===== src/rtl/regfile_dump_if.sv =====
// +--------------------------------------------------------------------------+
// | regfile_dump_if : valid/ready beat stream for register-file dump words     |
// | Revision: 1.0                                                             |
// +--------------------------------------------------------------------------+
`default_nettype none

interface regfile_dump_if #(
    parameter int DATA_W = 16,
    parameter int ADDR_W = 3
);
    logic              valid;
    logic              ready;
    logic [DATA_W-1:0] data;
    logic [ADDR_W-1:0] addr;
    logic              last;
    logic              sum;

    modport master (output valid, data, addr, last, sum, input ready);
    modport slave  (input valid, data, addr, last, sum, output ready);
endinterface

`default_nettype wire


===== src/rtl/regfile_dump_ctrl.sv =====
// +--------------------------------------------------------------------------+
// | regfile_dump_ctrl : walks the register file in pairs and streams every     |
// | word out. Optional trailing XOR checksum beat: REGDUMP_CHECKSUM_EN         |
// | Revision: 1.0                                                             |
// +--------------------------------------------------------------------------+
`default_nettype none

module regfile_dump_ctrl #(
    parameter int NUM_REGS = 8,
    parameter int DATA_W   = 16,
    parameter int ADDR_W   = 3
) (
    input  wire logic              clk,
    input  wire logic              reset,
    input  wire logic              start,
    output logic [ADDR_W-1:0]      rs,
    output logic [ADDR_W-1:0]      rt,
    input  wire logic [DATA_W-1:0] outR0,
    input  wire logic [DATA_W-1:0] outR1,
    output logic                   busy,
    output logic                   done,
    regfile_dump_if.master         dout
);

    localparam logic [ADDR_W-1:0] LAST_K = ADDR_W'(NUM_REGS / 2 - 1);

    typedef enum logic [2:0] {
        ST_IDLE  = 3'd0,
        ST_ISSUE = 3'd1,
        ST_SEND0 = 3'd2,
        ST_SEND1 = 3'd3,
        ST_SUM   = 3'd4,
        ST_DONE  = 3'd5
    } state_t;

    state_t            state_q, state_d;
    logic [ADDR_W-1:0] rs_q, rs_d;
    logic [ADDR_W-1:0] rt_q, rt_d;
    logic [ADDR_W-1:0] k_q, k_d;
    logic [DATA_W-1:0] buf0_q, buf0_d;
    logic [DATA_W-1:0] buf1_q, buf1_d;
`ifdef REGDUMP_CHECKSUM_EN
    logic [DATA_W-1:0] acc_q, acc_d;
`endif

    assign rs = rs_q;
    assign rt = rt_q;

    always_ff @(posedge clk) begin
        if (reset) begin
            state_q <= ST_IDLE;
            rs_q    <= '0;
            rt_q    <= '0;
            k_q     <= '0;
            buf0_q  <= '0;
            buf1_q  <= '0;
`ifdef REGDUMP_CHECKSUM_EN
            acc_q   <= '0;
`endif
        end else begin
            state_q <= state_d;
            rs_q    <= rs_d;
            rt_q    <= rt_d;
            k_q     <= k_d;
            buf0_q  <= buf0_d;
            buf1_q  <= buf1_d;
`ifdef REGDUMP_CHECKSUM_EN
            acc_q   <= acc_d;
`endif
        end
    end

    always_comb begin
        state_d    = state_q;
        rs_d       = rs_q;
        rt_d       = rt_q;
        k_d        = k_q;
        buf0_d     = buf0_q;
        buf1_d     = buf1_q;
`ifdef REGDUMP_CHECKSUM_EN
        acc_d      = acc_q;
`endif
        busy       = 1'b0;
        done       = 1'b0;
        dout.valid = 1'b0;
        dout.data  = '0;
        dout.addr  = '0;
        dout.last  = 1'b0;
        dout.sum   = 1'b0;

        case (state_q)
            ST_IDLE: begin
                if (start) begin
                    state_d = ST_ISSUE;
                    rs_d    = '0;
                    rt_d    = ADDR_W'(1);
                    k_d     = '0;
`ifdef REGDUMP_CHECKSUM_EN
                    acc_d   = '0;
`endif
                end
            end
            // Both read ports are sampled here; later writes cannot reach the beats
            ST_ISSUE: begin
                busy    = 1'b1;
                buf0_d  = outR0;
                buf1_d  = outR1;
                state_d = ST_SEND0;
            end
            ST_SEND0: begin
                busy       = 1'b1;
                dout.valid = 1'b1;
                dout.data  = buf0_q;
                dout.addr  = rs_q;
                if (dout.ready) begin
                    state_d = ST_SEND1;
`ifdef REGDUMP_CHECKSUM_EN
                    acc_d   = acc_q ^ buf0_q;
`endif
                end
            end
            ST_SEND1: begin
                busy       = 1'b1;
                dout.valid = 1'b1;
                dout.data  = buf1_q;
                dout.addr  = rt_q;
`ifndef REGDUMP_CHECKSUM_EN
                dout.last  = (k_q == LAST_K);
`endif
                if (dout.ready) begin
`ifdef REGDUMP_CHECKSUM_EN
                    acc_d = acc_q ^ buf1_q;
`endif
                    if (k_q == LAST_K) begin
`ifdef REGDUMP_CHECKSUM_EN
                        state_d = ST_SUM;
`else
                        state_d = ST_DONE;
`endif
                    end else begin
                        k_d     = k_q + ADDR_W'(1);
                        rs_d    = rs_q + ADDR_W'(2);
                        rt_d    = rt_q + ADDR_W'(2);
                        state_d = ST_ISSUE;
                    end
                end
            end
`ifdef REGDUMP_CHECKSUM_EN
            ST_SUM: begin
                busy       = 1'b1;
                dout.valid = 1'b1;
                dout.data  = acc_q;
                dout.sum   = 1'b1;
                dout.last  = 1'b1;
                if (dout.ready) begin
                    state_d = ST_DONE;
                end
            end
`endif
            ST_DONE: begin
                done    = 1'b1;
                state_d = ST_IDLE;
            end
            default: begin
                state_d = ST_IDLE;
            end
        endcase
    end

endmodule

`default_nettype wire


===== src/flat_wrapper.sv =====
// flat-port wrapper written by rule: the top's interface ports become plain ports
module regfile_dump_ctrl_flat 
#(
    parameter int NUM_REGS = 8,
    parameter int DATA_W   = 16,
    parameter int ADDR_W   = 3
)
  (clk, reset, start, rs, rt, outR0, outR1, busy, done, dout_valid, dout_data, dout_addr, dout_last, dout_sum, dout_ready);
  regfile_dump_if #(.DATA_W(DATA_W), .ADDR_W(ADDR_W)) dout_i ();
  input  wire logic clk;
  input  wire logic reset;
  input  wire logic start;
  output logic [ADDR_W-1:0] rs;
  output logic [ADDR_W-1:0] rt;
  input  wire logic [DATA_W-1:0] outR0;
  input  wire logic [DATA_W-1:0] outR1;
  output logic busy;
  output logic done;
  output wire logic [$bits(dout_i.valid)-1:0] dout_valid;
  output wire logic [$bits(dout_i.data)-1:0] dout_data;
  output wire logic [$bits(dout_i.addr)-1:0] dout_addr;
  output wire logic [$bits(dout_i.last)-1:0] dout_last;
  output wire logic [$bits(dout_i.sum)-1:0] dout_sum;
  input wire logic [$bits(dout_i.ready)-1:0] dout_ready;
  assign dout_valid = dout_i.valid;
  assign dout_data = dout_i.data;
  assign dout_addr = dout_i.addr;
  assign dout_last = dout_i.last;
  assign dout_sum = dout_i.sum;
  assign dout_i.ready = dout_ready;
  regfile_dump_ctrl #(.NUM_REGS(NUM_REGS), .DATA_W(DATA_W), .ADDR_W(ADDR_W)) u_core (.clk(clk), .reset(reset), .start(start), .rs(rs), .rt(rt), .outR0(outR0), .outR1(outR1), .busy(busy), .done(done), .dout(dout_i));
endmodule

===== config.mk =====
export PLATFORM = asap7
export DESIGN_NAME = regfile_dump_ctrl_flat
export DESIGN_NICKNAME = d
export VERILOG_FILES = /design/src/rtl/regfile_dump_if.sv /design/src/rtl/regfile_dump_ctrl.sv /design/src/flat_wrapper.sv
export SDC_FILE = /design/constraint.sdc
export NUM_CORES = 1
export LEC_CHECK = 0
export BUFFER_PORTS_ARGS = -buffer_cell BUFx2_ASAP7_75t_R
export CAP_MARGIN = 10
export CELL_PAD_IN_SITES_DETAIL_PLACEMENT = 0
export CELL_PAD_IN_SITES_GLOBAL_PLACEMENT = 1
export CORE_MARGIN = 1
export CORE_UTILIZATION = 40
export CORNER = TC
export CTS_BUF_LIST = BUFx4_ASAP7_75t_R
export CTS_CLUSTER_SIZE = 20
export DETAILED_ROUTE_END_ITERATION = 6
export PLACE_DENSITY_LB_ADDON = 0.15
export REMOVE_ABC_BUFFERS = 1
export SLEW_MARGIN = 10
export SYNTH_ARGS = -nofsm -noshare
export SYNTH_HDL_FRONTEND = slang
export SYNTH_SLANG_ARGS = --single-unit

===== constraint.sdc =====
# times in ps, capacitances in fF
create_clock -name clk -period 233 [get_ports clk]
set_input_delay 34.95 -clock clk [delete_from_list [all_inputs] [get_ports clk]]
set_output_delay 34.95 -clock clk [all_outputs]
set_load 1 [all_outputs]

===== asap7_excerpts/config.mk =====
# Excerpt of asap7/config.mk
# The design's config.mk overrides what is set with ?=.
export DONT_USE_CELLS          = *x1p*_ASAP7* *xp*_ASAP7*
export DONT_USE_CELLS          += SDF* ICG*
export PLACE_DENSITY ?= 0.60
export MIN_ROUTING_LAYER       ?= M2
export MIN_CLK_ROUTING_LAYER   ?= M4
export MAX_ROUTING_LAYER       ?= M7

===== asap7_excerpts/tech.lef =====
# Excerpt of asap7/lef/asap7_tech_1x_201209.lef
LAYER M1
  TYPE ROUTING ;
  DIRECTION VERTICAL ;
  PITCH 0.036 ;
  WIDTH 0.018 ;
END M1
LAYER M2
  TYPE ROUTING ;
  DIRECTION HORIZONTAL ;
  WIDTH 0.018 ;
  PITCH 0.045 0.036 ;
END M2
LAYER M3
  TYPE ROUTING ;
  DIRECTION VERTICAL ;
  PITCH 0.036 ;
  WIDTH 0.018 ;
END M3
LAYER M4
  TYPE ROUTING ;
  DIRECTION HORIZONTAL ;
  PITCH 0.048 ;
  WIDTH 0.024 ;
END M4
LAYER M5
  TYPE ROUTING ;
  DIRECTION VERTICAL ;
  PITCH 0.048 ;
  WIDTH 0.024 ;
END M5
LAYER M6
  TYPE ROUTING ;
  DIRECTION HORIZONTAL ;
  PITCH 0.064 ;
  WIDTH 0.032 ;
END M6
LAYER M7
  TYPE ROUTING ;
  DIRECTION VERTICAL ;
  PITCH 0.064 ;
  WIDTH 0.032 ;
  TYPE ROUTING ;
  DIRECTION VERTICAL ;
END M7
# Excerpt of asap7/lef/asap7sc7p5t_28_R_1x_220121a.lef
SITE asap7sc7p5t
  CLASS CORE ;
  SIZE 0.054 BY 0.270 ;
END asap7sc7p5t

===== asap7_excerpts/setRC.tcl =====
# Excerpt of asap7/setRC.tcl
# Resistance in kohm and capacitance in fF, per um of wire. Final timing uses extracted values instead.
set_layer_rc -layer M2 -resistance 4.62311E-02 -capacitance 1.84542E-01
set_layer_rc -layer M3 -resistance 3.63251E-02 -capacitance 1.53955E-01
set_layer_rc -layer M4 -resistance 2.03083E-02 -capacitance 1.89434E-01
set_layer_rc -layer M5 -resistance 1.93005E-02 -capacitance 1.71593E-01
set_layer_rc -layer M6 -resistance 1.18619E-02 -capacitance 1.76146E-01
set_layer_rc -layer M7 -resistance 1.25311E-02 -capacitance 1.47030E-01
set_wire_rc -signal -resistance 3.23151E-02 -capacitance 1.73323E-01
set_wire_rc -clock -resistance 5.13971E-02 -capacitance 1.44549E-01

===== asap7_excerpts/cells.lib =====
/* Parts of the Liberty data used for synthesis and timing (excerpt, values as in the source).
   Cells: for some kinds of gate, the type with the most instances after synthesis of run 1. It also
   covers part of the worst setup path after synthesis of run 1. Some of that path's arcs have their
   delay table, in full. All files have the units and conditions of the first. Everything else is
   left out. */
/* asap7/lib/NLDM/asap7sc7p5t_INVBUF_RVT_TT_nldm_220122.lib.gz */
library (asap7sc7p5t_INVBUF_RVT_TT_nldm_211120) {
  delay_model : table_lookup;
  capacitive_load_unit (1,ff);
  leakage_power_unit : "1pW";
  time_unit : "1ps";
  voltage_unit : "1V";
  nom_temperature : 25;
  nom_voltage : 0.7;
  operating_conditions (PVT_0P7V_25C) {
    process : 1;
    temperature : 25;
    voltage : 0.7;
  }
  lu_table_template (delay_template_7x7_x1) {
    variable_1 : input_net_transition;
    variable_2 : total_output_net_capacitance;
  }
  cell (BUFx2_ASAP7_75t_R) {
    area : 0.0729;
    leakage_power () {
      value : 136.426;
    }
    pin (Y) {
      direction : output;
      function : "A";
    }
    pin (A) {
      direction : input;
      capacitance : 0.534279;
    }
  }
  cell (BUFx6f_ASAP7_75t_R) {
    area : 0.1458;
    pin (Y) {
      direction : output;
      function : "A";
      timing () {
        related_pin : "A";
        timing_sense : positive_unate;
        timing_type : combinational;
        cell_fall (delay_template_7x7_x1) {
          index_1 ("5, 10, 20, 40, 80, 160, 320");
          index_2 ("2.88, 5.76, 11.52, 23.04, 46.08, 92.16, 184.32");
          values ( \
            "15.8558, 18.1043, 21.8641, 28.5753, 41.4033, 66.7055, 117.228", \
            "17.6858, 19.9362, 23.7036, 30.4251, 43.2495, 68.5685, 119.083", \
            "21.2604, 23.4789, 27.2467, 33.9522, 46.7578, 72.028, 122.543", \
            "27.2737, 29.6023, 33.501, 40.2615, 53.0502, 78.4474, 128.971", \
            "35.5785, 38.1133, 42.1747, 49.1103, 61.9839, 87.2891, 137.748", \
            "46.8189, 49.6562, 54.0969, 61.3466, 74.2953, 99.6163, 150.213", \
            "62.2754, 65.5446, 70.569, 78.3292, 91.6669, 116.761, 167" \
          );
        }
      }
    }
    pin (A) {
      direction : input;
      capacitance : 1.20287;
    }
  }
  cell (INVx1_ASAP7_75t_R) {
    area : 0.04374;
    leakage_power () {
      value : 51.1588;
    }
    pin (Y) {
      direction : output;
      function : "!A";
    }
    pin (A) {
      direction : input;
      capacitance : 0.619928;
    }
  }
}
/* asap7/lib/NLDM/asap7sc7p5t_OA_RVT_TT_nldm_211120.lib.gz */
library (asap7sc7p5t_OA_RVT_TT_nldm_211120) {
  cell (OA211x2_ASAP7_75t_R) {
    area : 0.11664;
    leakage_power () {
      value : 158.446;
    }
    pin (Y) {
      direction : output;
      function : "(A1 * B * C) + (A2 * B * C)";
    }
    pin (A1) {
      direction : input;
      capacitance : 0.488092;
    }
    pin (A2) {
      direction : input;
      capacitance : 0.516908;
    }
    pin (B) {
      direction : input;
      capacitance : 0.393812;
    }
    pin (C) {
      direction : input;
      capacitance : 0.404454;
    }
  }
}
/* asap7/lib/NLDM/asap7sc7p5t_SEQ_RVT_TT_nldm_220123.lib */
library (asap7sc7p5t_SEQ_RVT_TT_nldm_220123) {
  lu_table_template (delay_template_7x7) {
    variable_1 : input_net_transition;
    variable_2 : total_output_net_capacitance;
  }
  cell (DFFHQNx1_ASAP7_75t_R) {
    area : 0.2916;
    leakage_power () {
      value : 229.737;
    }
    pin (QN) {
      direction : output;
      function : "IQN";
      timing () {
        related_pin : "CLK";
        timing_sense : non_unate;
        timing_type : rising_edge;
        cell_rise (delay_template_7x7) {
          index_1 ("5, 10, 20, 40, 80, 160, 320");
          index_2 ("0.72, 1.44, 2.88, 5.76, 11.52, 23.04, 46.08");
          values ( \
            "46.8856, 51.7585, 59.6949, 73.0025, 96.6372, 142.289, 233.065", \
            "48.6113, 53.4897, 61.4278, 74.7336, 98.3684, 144.016, 234.801", \
            "51.8696, 56.7494, 64.6866, 77.9935, 101.628, 147.28, 238.056", \
            "57.2704, 62.1524, 70.0953, 83.3979, 107.046, 152.682, 243.462", \
            "64.7174, 69.5804, 77.5282, 90.8352, 114.478, 160.117, 250.894", \
            "74.8327, 79.7006, 87.6505, 100.964, 124.6, 170.263, 261.046", \
            "88.0252, 92.9301, 100.866, 114.184, 137.832, 183.475, 274.383" \
          );
        }
      }
    }
    pin (CLK) {
      direction : input;
      capacitance : 0.474736;
    }
    pin (D) {
      direction : input;
      capacitance : 0.558822;
    }
    ff (IQN,IQNN) {
      clocked_on : "CLK";
      next_state : "!D";
    }
  }
}
/* asap7/lib/NLDM/asap7sc7p5t_SIMPLE_RVT_TT_nldm_211120.lib.gz */
library (asap7sc7p5t_SIMPLE_RVT_TT_nldm_211120) {
  cell (NAND2x1_ASAP7_75t_R) {
    area : 0.08748;
    leakage_power () {
      value : 91.2355;
    }
    pin (Y) {
      direction : output;
      function : "(!A) + (!B)";
    }
    pin (A) {
      direction : input;
      capacitance : 0.990183;
    }
    pin (B) {
      direction : input;
      capacitance : 0.990331;
    }
  }
}

Word-level counts from Yosys, hierarchy flattened
Index checks and enable logic that the tools add are counted.

operators by class
  eq/ne operators = 9
  add/subtract/negate cells = 3
  mux-type cells = 21
  reductions and logical operators = 6

operators by type and width
  kind                   count
  $mux W3                11
  $pmux W16 S2           1
  $pmux W3 S2            4
  $pmux W3 S4            1
  $eq A3 B2 Y1 const B   3
  $ne A2 B2 Y1 const B   4
  $add A3 B2 Y3 const B  2
  $mux W1                4
  $reduce_and A4 Y1      1
  $add A3 B1 Y3 const B  1
  $eq A3 B1 Y1 const B   1
  $eq A3 B3 Y1 const B   1
  $logic_not A3 Y1       1
  $reduce_and A3 Y1      1
  $reduce_or A3 Y1       1
  $reduce_bool A2 Y1     1
  $reduce_or A2 Y1       1

word-level totals
  input port bits = 36
  output and inout bits = 30
  flip-flop bits (word level) = 44
  word-level logic and storage cells = 45

Logic depth before layout (Yosys ltp)
Gate-level depths: netlist of run 1.

  depth after elaboration = 4
  depth in mapped cells = 7

Least setup slack after synthesis of run 1
Ideal clock, no wire load.

  path kind = register to register
  start = register u_core.state_q[1]
  end = register u_core.buf1_q[7]
  setup time = 20.1 ps
  cell stages (with the launch flop) = 7
  required time = 212.9 ps
  data arrival time = 202.7 ps
  period minus slack after synthesis = 222.8 ps
  path slack = 10.2 ps
  cells stage by stage = DFFHQNx1 > INVx1 > OR3x1 > BUFx6f > BUFx12f > NAND2x1 > OA211x2

between the ends
  word-level cells in the longest chain between the ends = 1

ends and longest elaborated chain
  what                    line                     source
  start, declared         regfile_dump_ctrl.sv:36  state_t state_q, state_d;
  start signal, assigned  regfile_dump_ctrl.sv:61  state_q <= state_d;
  $eq A3 B1 Y1            regfile_dump_ctrl.sv:91  case (state_q)
  end signal, assigned    regfile_dump_ctrl.sv:66  buf1_q <= buf1_d;
  end, declared           regfile_dump_ctrl.sv:41  logic [DATA_W-1:0] buf1_q, buf1_d;

No other way between the ends.
A chain may end at the register's enable or synchronous reset.

Worst setup path after layout of run 1
  start = register u_core.state_q[0]
  end = output port dout_data[7]

between the ends
  word-level cells in the longest chain between the ends = 2
  elaborated cells between the ends (all ways) = 3

ends and longest elaborated chain
  what            line                     source
  $eq A3 B2 Y1    regfile_dump_ctrl.sv:91
  $pmux W16 S2 *  regfile_dump_ctrl.sv:91
  end, declared   flat_wrapper.sv:20       output wire logic [$bits(dout_i.data)-1:0] dout_data;

Every way passes the cells marked *; elsewhere a longest branch is shown, timed or not.

Cells and area after synthesis of run 1, for the excerpt's cell types
instances and area
  cell type         count  area of all instances (µm²)
  NAND2x1           54     4.724
  OA211x2           51     5.949
  DFFHQNx1          43     12.539
  INVx1             27     1.181
  BUFx2             11     0.802
  BUFx6f            2      0.292
  other types (16)  45     5.059
  total             233    30.545

Slew, load and delay along the worst setup path after synthesis of run 1
Ideal clock, no wire load.

start of the path
  path kind = register to register
  launch clock arrival = 0.0 ps

arcs
  cell type  timing arc  edge in and out  input transition (ps)  fanout  output load (fF)  arc delay (ps)
  DFFHQNx1   CLK to QN   rise to rise     0.0                    6       4.25              64.3
  INVx1      A to Y      rise to fall     48.4                   3       1.63              20.0
  OR3x1      A to Y      fall to fall     22.2                   1       1.20              32.7
  BUFx6f     A to Y      fall to fall     15.7                   10      12.87             26.5
  BUFx12f    A to Y      fall to fall     19.3                   10      9.90              23.1
  NAND2x1    B to Y      fall to rise     11.3                   1       0.39              9.2
  OA211x2    B to Y      rise to rise     15.4                   1       0.56              26.9

at the end point
  data arrival time = 202.7 ps
  required time = 212.9 ps
  path slack = 10.2 ps

==> run summary, run 1 <==
Share of the synthesized area in the top cell type - 0.411
Yosys warnings - 1
Mean post-synth cell area - 0.131 um2
Failing checks - setup timing
VDD IR max - 0.00344 V
Synth area leaders - DFFHQNx1 41%, OA211x2 19%, NAND2x1 15%
Slowest CP cell - DFFHQNx1
Vias in the first global route - 2263
Final Wtd Congestion - 0.539
Sum of negative setup slack - -1893 ps
Clock Tree Buf Depth - 2
CTS tree - done
WP data arrival - 236 ps
Vias per Instance - 6.34
Status - finished, violations left
Final worst slack - -38.2 ps
Leak - 38.4 nW
Port Buf Inserts - 63
HPWL after DPL - 408 um
Die Area - 115 um2
WHS - 5.19 ps
Share of cells above drive strength 1 - 0.534
I/O Pins - 66
CP peak stage delay - 61 ps
Reg clk slew, reported paths - 27 ps
DR vias - 2391
GRT overflow - 0
Drt first pass iters - 3
Final hold viol count - 0
Max-cap violations - 0
Mapped cell area - 30.5 um2
Initial core utilization - 0.407
Core area - 75.1 um2
Post-layout minimum cycle time - 271 ps
CTS Buf Count - 5
CP top delay family - buffers and inverters
Area Growth Syn to Fin - 29.9%
First-pass GRT wire length - 1010 um
P per Cell Area - 13200 nW/um2
Antenna-violating nets left - 0
Hold Buf Count CTS - 0
Worst min path class - input pin to flip-flop
Grt M3 use - 0.127
Critical path class - flip-flop to primary output
DRT iter0 DRCs - 54
Max Slew Vio Count - 0
Chip Height - 10.7 um
Post-Syn Instances - 233
CTS Root Cell - BUFx4
M4 Use GR - 0.0305
Clk Latency, worst-skew pair - 57 ps
Final core utilization - 0.528
Dpl ws - 2.03 ps
Pin count of the biggest net entering global routing - 37
Inserted Diodes - 0
Synth area leader - DFFHQNx1
Fin nets - 348
CTS H-tree lvls - 2
Grt M2 use - 0.153
Flops & latches, synth - 43
Cell row count - 32
Startpoint types - flip-flop
Req. time, crit path - 198 ps
Crit. End Element - primary output
Netlist cell types - 22
Final Cycle Share - 1.16
RSZ-0062 raised after global routing - yes
Pwr Total - 0.524 mW
Worst-path maximum fanout - 10
Fmax - 3.69 GHz
CP cell instances - INVx2 -> BUFx6f -> NAND2x1 -> OA211x2 -> BUFx2
Slew of the pin with the lowest slew margin - 70.6 ps
CTS sink count - 43
Fill cell count - 422
GRT busiest layer - M2
Sequential element share of the synthesized area - 0.411
Wire per inst - 1.77 um
DRC viols - 0
Die X - 10.7 um
Worst Path Buf+Inv - 3
WL final - 668 um
Gr usage total - 0.0692
Clk_skew - 3.44 ps
Normalized max-slew margin - 0.780
Final Setup Violations - 61
-- worst reg2reg max path, delay by kind of cell, from the launching register on --
kind                   cells  stage delay, ps
buffers and inverters      4             106
AND/OR/NAND/NOR            2              63
flip-flops                 1              61
AO/OA/AOI/OAI              1              28
-- metal layers --
metal	share of wire	routed length, um
M7	0	0
M6	0	0
M5	0.051	34
M4	0.11	75
M3	0.45	301
M2	0.38	257
-- area by class of cell --
class                   count  area [um2]  share of cell area
clock inverters             3       0.233             0.00588
tie cells                   2      0.0875             0.00221
well taps                  64        1.87              0.0470
multi-input cells         143        15.0               0.378
clock buffers               5       0.510              0.0129
repair buffers             89        8.15               0.205
inverters                  28        1.30              0.0327
flip-flops and latches     43        12.5               0.316
-- per-stage QoR --
stage               std cells  area [um2]
finish                    377        39.7
floorplan                 214        28.4
global route              377        39.7
CTS                       370        38.5
detailed placement        354        36.2
global placement          354        36.2
-- cells in the final DEF (no fill, tap or decap), types with 3 or more instances in the layout --
cell and instances:
NAND2x1 53, OA211x2 51, BUFx2 43, DFFHQNx1 43, BUFx3 33, INVx1 25, BUFx6f 8, NOR2x1 7
AO32x1 7, BUFx4 5, AND2x2 4, AND4x2 3
-- timing repair --
action	in CTS	in global routing
pin swaps	13	10
setup buffers	6	3
gates cloned	2	4
endpoints found under the setup margin	23	63
resized for setup	30	18
-- final timing paths --
check,from,cells after the start,end,slack [ps]
setup / recovery,u_core.state_q[0],5,dout_data[7],-38
hold / removal,outR1[13],2,u_core.buf1_q[13],5
setup reg to reg,u_core.state_q[0],7,u_core.buf0_q[3],-36
hold reg to reg,u_core.rt[0],1,u_core.rt[0],53
-- cells by family (layout without fill, tap and decap cells) --
family,after synthesis,after routing,share of synthesized area
other,1,2,0.00143
AO/OA/AOI/OAI,64,64,0.250
buffers and inverters,48,125,0.115
AND/OR/NAND/NOR,77,79,0.223
flip-flops,43,43,0.411
-- sequential cells by signal, summed over array words and instances, names as in the netlist --
register and flops:
u_core.buf0_q 16, u_core.buf1_q 16, u_core.k_q 3, u_core.rt 3, u_core.state_q 3, u_core.rs 2
-- Yosys cell counts (all sizes together) --
cell type  number
AO32            7
NOR2            9
AO21            1
TIELO           1
AOI21           1
AND4            3
BUF            20
INV            28
DFFHQN         43
NAND2          54
OR3             4
AOI211          1
OA211          51
AO22            2
AO211           1
AND2            4
AND3            2
OR2             1
-- report_power, final --
part,switching [mW],internal [mW],total (mW)
clock,0.0776,0.0447,0.122
sequential,0.0144,0.246,0.260
combinational,0.0623,0.0792,0.141
total,0.154,0.369,0.524
No activity file was read; power rests on OpenSTA's default activity.
==> inputs of run 2 (changes only) <==
- ABC_AREA: not set -> 1
- CAP_MARGIN: 10 -> 0
- CORE_UTILIZATION: 40 -> 42
==> run 2 against run 1 <==
Compared with the run above:
- the flow still finishes with violations (setup timing)
- fmax down 2.3%
- worst hold slack got worse by 2.6 ps
- combinational power increased by 120%
- wire length decreased by 2.8%
- clock power shrank 9%
- sequential power is 12% higher
- flip-flop and latch count did not move
- clock-buffer cell count did not move
- core utilization rose by 6.9 points
- critical path type unchanged
- largest power group is now combinational logic
==> run summary, run 2 <==
I/O Pins - 66 (unchanged)
CTS tree - done
Share of the synthesized area in the top cell type - 0.390 (-0.0201)
Crit. End Element - primary output
CTS Buf Count - 5 (unchanged)
VDD IR max - 0.00401 V (+17%)
Slowest CP cell - DFFHQNx1
Netlist cell types - 25 (+14%)
P per Cell Area - 15900 nW/um2 (+21%)
Most common cell after layout, fill and taps aside - BUFx2
Cell Count, Final, Fillers Out - 432 (+15%)
Worst-path maximum fanout - 8 (-2)
Clk_skew - 2.92 ps (-0.519 ps)
Post-layout minimum cycle time - 278 ps (+6.45 ps)
Share of cells above drive strength 1 - 0.633 (+0.0996)
Adder-cell share of the synthesized area - 0 (unchanged)
Pin count of the biggest net entering global routing - 37 (unchanged)
Failing checks - setup timing
Worst min path class - input pin to flip-flop
Final worst slack - -44.6 ps (-6.45 ps)
XOR/XNOR Fraction of Synth Area - 0.00999 (+0.00999)
Final Setup Violations - 36 (-41%)
CTS H-tree lvls - 2 (unchanged)
Normalized max-slew margin - 0.823 (+0.0439)
Fin nets - 404 (+16%)
Ys async rst share - 0 (unchanged)
Mean post-synth cell area - 0.127 um2 (-2.8%)
Chip Height - 10.7 um (about the same)
DP Cell Count - 380 (+7.3%)
Clock Tree Buf Depth - 2 (unchanged)
Final hold viol count - 0 (unchanged)
Status - finished, violations left
Max-cap violations - 0 (unchanged)
DR vias - 2490 (+4.1%)
CP peak stage delay - 56 ps (-5 ps)
Critical path class - flip-flop to primary output
Fill cell count - 414 (-1.9%)
Simple-gate share of the synthesized area - 0.122 (-0.101)
Synth area leaders - DFFHQNx1 39%, OA21x2 21%, AO22x1 7.4%
Inserted Diodes - 0 (unchanged)
Area Growth Syn to Fin - 39.6%
Die X - 10.7 um (about the same)
Drt first pass iters - 3 (unchanged)
GRT overflow - 0 (unchanged)
Die Area - 115 um2 (+0.13%)
Yosys warnings - 1 (unchanged)
Reg clk slew, reported paths - 24 ps (-3 ps)
DRC viols - 0 (unchanged)
DRT iter0 DRCs - 28 (-48%)
Req. time, crit path - 198 ps (about the same)
Synth cell count leaders - 65 x OA21x2, 45 x INVx1, 43 x DFFHQNx1, 18 x AO22x1, 16 x BUFx2
HPWL after DPL - 430 um (+5.3%)
Antenna-violating nets left - 0 (unchanged)
Commonest register cell after synthesis - DFFHQNx1
Post-Syn Instances - 252 (+8.2%)
Commonest non-fill, non-tap cells in the layout - 77 x BUFx2, 65 x OA21x2, 43 x INVx1, 43 x DFFHQNx1, 34 x BUFx3
Mapped cell area - 32.1 um2 (+5.2%)
Core area - 75.1 um2 (unchanged)
Slew of the pin with the lowest slew margin - 56.5 ps (-14.1 ps)
First-pass GRT wire length - 1040 um (+2.9%)
Vias in the first global route - 2475 (+9.4%)
Leak - 45.5 nW (+18%)
RSZ-0062 raised after global routing - yes
Wire per inst - 1.50 um (-15%)
Cell row count - 32 (unchanged)
CTS sink count - 43 (unchanged)
Sequential element share of the synthesized area - 0.390 (-0.0201)
CTS Root Cell - BUFx4
Main combinational cell family by area after synthesis - compound AO/OA/AOI/OAI gates
Worst Path Buf+Inv - 4 (+1)
Compound-Gate Fraction of Synth Area - 0.351 (+0.101)
Gr usage total - 0.0714 (+0.00215)
Most common cell in the netlist - OA21x2
Final Cycle Share - 1.19 (+0.0277)
Fmax - 3.60 GHz (-2.3%)
Top cell by count, worst path - BUFx6f
Flops & latches, synth - 43 (unchanged)
Area of the multi-input gates - 16.3 um2 (+8.9%)
Final Wtd Congestion - 0.525 (-2.5%)
Startpoint types - flip-flop
WL final - 649 um (-2.8%)
CP top delay family - buffers and inverters
Final core utilization - 0.597 (+0.0687)
Clk Latency, worst-skew pair - 56 ps (-2 ps)
CP cell instances - BUFx6f -> INVx5 -> AND3x4 -> BUFx6f -> AO22x2 -> BUFx3
Initial core utilization - 0.428 (+0.0210)
Largest regs - u_core.buf0_q (16), u_core.buf1_q (16)
Max Slew Vio Count - 0 (unchanged)
Area occupied by registers - 12.5 um2 (unchanged)
WP data arrival - 243 ps (+6 ps)
Vias per Instance - 5.76 (-9.1%)
Synth area leader - DFFHQNx1
Port Buf Inserts - 63 (unchanged)
==> run 2: cell count changes after synthesis, moves of 4 or more <==
cell	previous run	this run
BUFx3	4	0
AOI21x1	1	10
INVx1	27	45
OAI21x1	0	7
AO32x1	7	0
NAND3x1	0	4
OA211x2	51	1
NAND2x1	54	11
OA21x2	0	65
BUFx2	11	16
AO22x1	2	18
==> run 2: power breakdown <==
part / leakage (nW) / internal, mW / total (mW) / switching [mW]
Combinational: 35.2 / 0.173 / 0.314 / 0.141
Clock: 0.699 / 0.0413 / 0.111 / 0.0695
Sequential: 9.64 / 0.279 / 0.290 / 0.0111
==> run 2: through the flow <==
step / TNS (ps) / hold WS, ps / setup slack, ps / area (um2) / power [mW]
global route: -1176 / 1.76 / -52.3 / 44.8 / 0.738
detailed placement: -53.7 / 62.3 / -8.53 / 39.0 / 0.556
global placement: -36.0 / 62.2 / -5.27 / 39.0 / 0.555
CTS: -876 / 0.767 / -44.6 / 43.7 / 0.696
finish: -860 / 2.58 / -44.6 / 44.8 / 0.715
floorplan: -5064 / 29.7 / -142 / 30.3 / 0.478
==> run 2: what timing repair did <==
action                                 in CTS  in global routing
setup endpoints to repair                  30                 63
setup buffers                               8                  4
cloned                                      1                  2
gates resized for setup                    42                 16
endpoints found under the hold margin      31                  1
hold buffers                               31                  1
pin swaps                                  20                 13
==> run 2: cells by family after synthesis <==
kind of cell / count (synthesis)
xor+xnor: 2
compound gates: 103
simple gates: 37
flops: 43
buf+inv: 66
other cells: 1
==> run 2: per-layer routing <==
layer  vias to the layer above  wire, um  share of wire  GRT usage
M3                         118       285           0.44      0.133
M1                        1049         -              -          -
M4                          36        58          0.089     0.0326
M2                        1287       268           0.41      0.155
M5                           0        36          0.055     0.0309
M6                           0         0              0          0
M7                           -         0              0          0
==> run 2: path summary, 6_finish.rpt <==
| kind | start | to | slack [ps] | depth (start not counted) |
|---|---|---|---|---|
| worst max-delay path | u_core.state_q[1] | dout_data[2] | -45 | 6 |
| worst min-delay path | reset | u_core.k_q[0] | 3 | 2 |
| worst max register to register | u_core.state_q[2] | u_core.buf0_q[7] | -2 | 6 |
| worst min register to register | u_core.k_q[2] | u_core.k_q[2] | 76 | 3 |
==> run 2: cell type report <==
cell class	instances	area share
Clock buffer	5	0.0114
Clock inverter	2	0.00260
Inverter	47	0.0494
Multi-Input combinational cell	142	0.364
Sequential cell	43	0.280
Tap cell	64	0.0416
Tie cell	2	0.00195
Timing Repair Buffer	127	0.249
==> inputs of run 3 (changes only) <==
- CORE_UTILIZATION: 42 -> 35
- SLEW_MARGIN: 10 -> 5
- clock period: 233 -> 290 ps (I/O delays scaled with it)
==> run 3 against run 2 <==
Compared with the run above:
- the run still ends with setup timing unresolved
- core utilization down 14 points
- clock skew rose by 0.52 ps
- worst hold slack improved by 4.1 ps
- sequential share of layout area up 2.7 points
- critical path depth unchanged
- non-clock buffer count decreased by 42
- sequential power down 19%
- register-to-register slack better by 37 ps
- via count shrank 6.1%
- first-iteration DRC count is 32% higher
- largest cell class unchanged
==> run summary, run 3 (same netlist as run 2, synthesis figures left out) <==
Hold Buf Count CTS - 0 (-100%)
Gr usage total - 0.0632 (-0.00819)
CTS tree - done
Drt first pass iters - 2 (-1)
DRT iter0 DRCs - 37 (+32%)
Fmax - 3.44 GHz
CTS sink count - 43 (unchanged)
CTS Buf Count - 5 (unchanged)
Max Slew Vio Count - 0 (unchanged)
Failing checks - setup timing
Post-layout minimum cycle time - 291 ps
Worst min path class - input pin to flip-flop
Startpoint types - flip-flop
Share of cells above drive strength 1 - 0.587 (-0.0460)
Reg clk slew, reported paths - 26 ps (+2 ps)
GRT overflow - 0 (unchanged)
WL final - 670 um (+3.2%)
CP Launch Point - u_core.state_q[1]
Final Wtd Congestion - 0.527 (+0.34%)
Antenna-violating nets left - 0 (unchanged)
Worst-path maximum fanout - 7 (-1)
Inserted Diodes - 0 (unchanged)
Slew of the pin with the lowest slew margin - 87.5 ps (+31.0 ps)
Port Buf Inserts - 63 (unchanged)
Final Setup Violations - 7 (-81%)
Die X - 11.6 um (+7.8%)
Hold depth - 2 (unchanged)
Final hold viol count - 0 (unchanged)
Commonest non-fill, non-tap cells in the layout - 65 x OA21x2, 45 x BUFx2, 44 x INVx1
Clk_skew - 3.44 ps (+0.522 ps)
CTS Root Cell - BUFx4
Clk Latency, worst-skew pair - 56 ps (about the same)
Initial core utilization - 0.358 (-0.0700)
Wire per inst - 1.69 um (+12%)
M4 Use GR - 0.0282 (-0.00440)
DP Cell Count - 379 (-0.26%)
WP data arrival - 248 ps (+5 ps)
Most common cell after layout, fill and taps aside - OA21x2
Leak - 40.4 nW (-11%)
VDD IR max - 0.00317 V (-21%)
Largest regs - u_core.buf0_q (16), u_core.buf1_q (16)
DRC viols - 0 (unchanged)
Vias in the first global route - 2314 (-6.5%)
Grt M3 use - 0.120 (-0.0131)
CTS H-tree lvls - 2 (unchanged)
Clock Tree Buf Depth - 2 (unchanged)
Req. time, crit path - 247 ps (+48 ps)
Die Area - 134 um2 (+16%)
Area of the multi-input gates - 16.0 um2 (-1.8%)
Grt M2 use - 0.138 (-0.0173)
Chip Height - 11.6 um (+7.8%)
HP Start - outR0[15]
Cell row count - 35 (+9.4%)
P per Cell Area - 13400 nW/um2 (-16%)
GRT busiest layer - M2
RSZ-0062 raised after global routing - yes
Area Growth Syn to Fin - 27.5%
Vias per Instance - 5.89 (+2.2%)
First-pass GRT wire length - 1090 um (+4.8%)
Core area - 89.8 um2 (+20%)
Fin nets - 362 (-10%)
Reg2Reg Depth - 6 (unchanged)
Critical path class - flip-flop to primary output
I/O Pins - 66 (unchanged)
Crit. End Element - primary output
Status - finished, violations left
Final Cycle Share - 1.00
Normalized max-slew margin - 0.727 (-0.0968)
FF-to-FF Start - u_core.state_q[0]
Max-cap violations - 0 (unchanged)
DR vias - 2339 (-6.1%)
Sum of negative setup slack - -3.90 ps (+856 ps)
Pin count of the biggest net entering global routing - 33 (-11%)
HPWL after DPL - 442 um (+2.9%)
Area occupied by registers - 12.6 um2 (+0.23%)
Cell Count, Final, Fillers Out - 397 (-8.1%)
Final worst slack - -1.09 ps (+43.6 ps)
Fill cell count - 505 (+22%)
run 3: changes by cell type in the layout (fill, tap and decap cells not counted), moves of 2 or more:
cell,delta
NAND2x2,-2
BUFx2,-32
NOR2x1,+2
DFFHQNx1,-2
AO22x2,+4
NAND2x1,+2
INVx2,-2
BUFx6f,-7
BUFx4,+2
DFFHQNx2,+2
NOR2x2,-2
AO22x1,-4
run 3: what timing repair did:
item / CTS / global route
cloned: 3 / 0
resized for setup: 46 / 8
setup buffers: 7 / 0
endpoints found under the setup margin: 18 / 18
run 3: critical path, stage by stage (launching register included):
cell	delay, ps
DFFHQNx2	68
BUFx6f	24
INVx5	7
AND3x4	29
BUFx6f	23
AO22x2	21
BUFx3	17
run 3: final timing paths:
path | to | slack [ps]
max | dout_data[0] | -1
max reg2reg | u_core.buf0_q[10] | 35
min reg2reg | u_core.k_q[2] | 76
min | u_core.buf0_q[15] | 7
run 3: metrics by stage:
step                      area, um2  hold WS, ps  setup WS [ps]   util  power (mW)
final                          40.9         6.70          -1.09  0.456       0.551
after global routing           40.9         3.23          -8.35  0.456       0.571
after CTS                      40.8         5.56         -0.936  0.455       0.553
after detailed placement       38.1         70.9           31.4  0.424       0.431
after global placement         38.1         70.8           31.5  0.424       0.431
after floorplan                30.3         38.2          -85.1      -       0.384
run 3: layer usage:
layer,vias up,wire [um]
M5,0,34
M7,-,0
M1,966,-
M2,1233,282
M6,0,0
M3,101,300
M4,39,52
run 3: cell type report:
class                      instances  area share
clock buffer                       7      0.0175
clock inverter                     1     0.00142
inverter                          47      0.0538
multi-input combinational        142       0.391
sequential                        43       0.307
tap                               70      0.0499
tie                                2     0.00214
timing repair buffer              85       0.177
run 3: power breakdown:
part,internal [mW],total (mW),switching (mW)
sequential,0.225,0.235,0.0102
combinational,0.110,0.214,0.103
clock,0.0444,0.102,0.0575
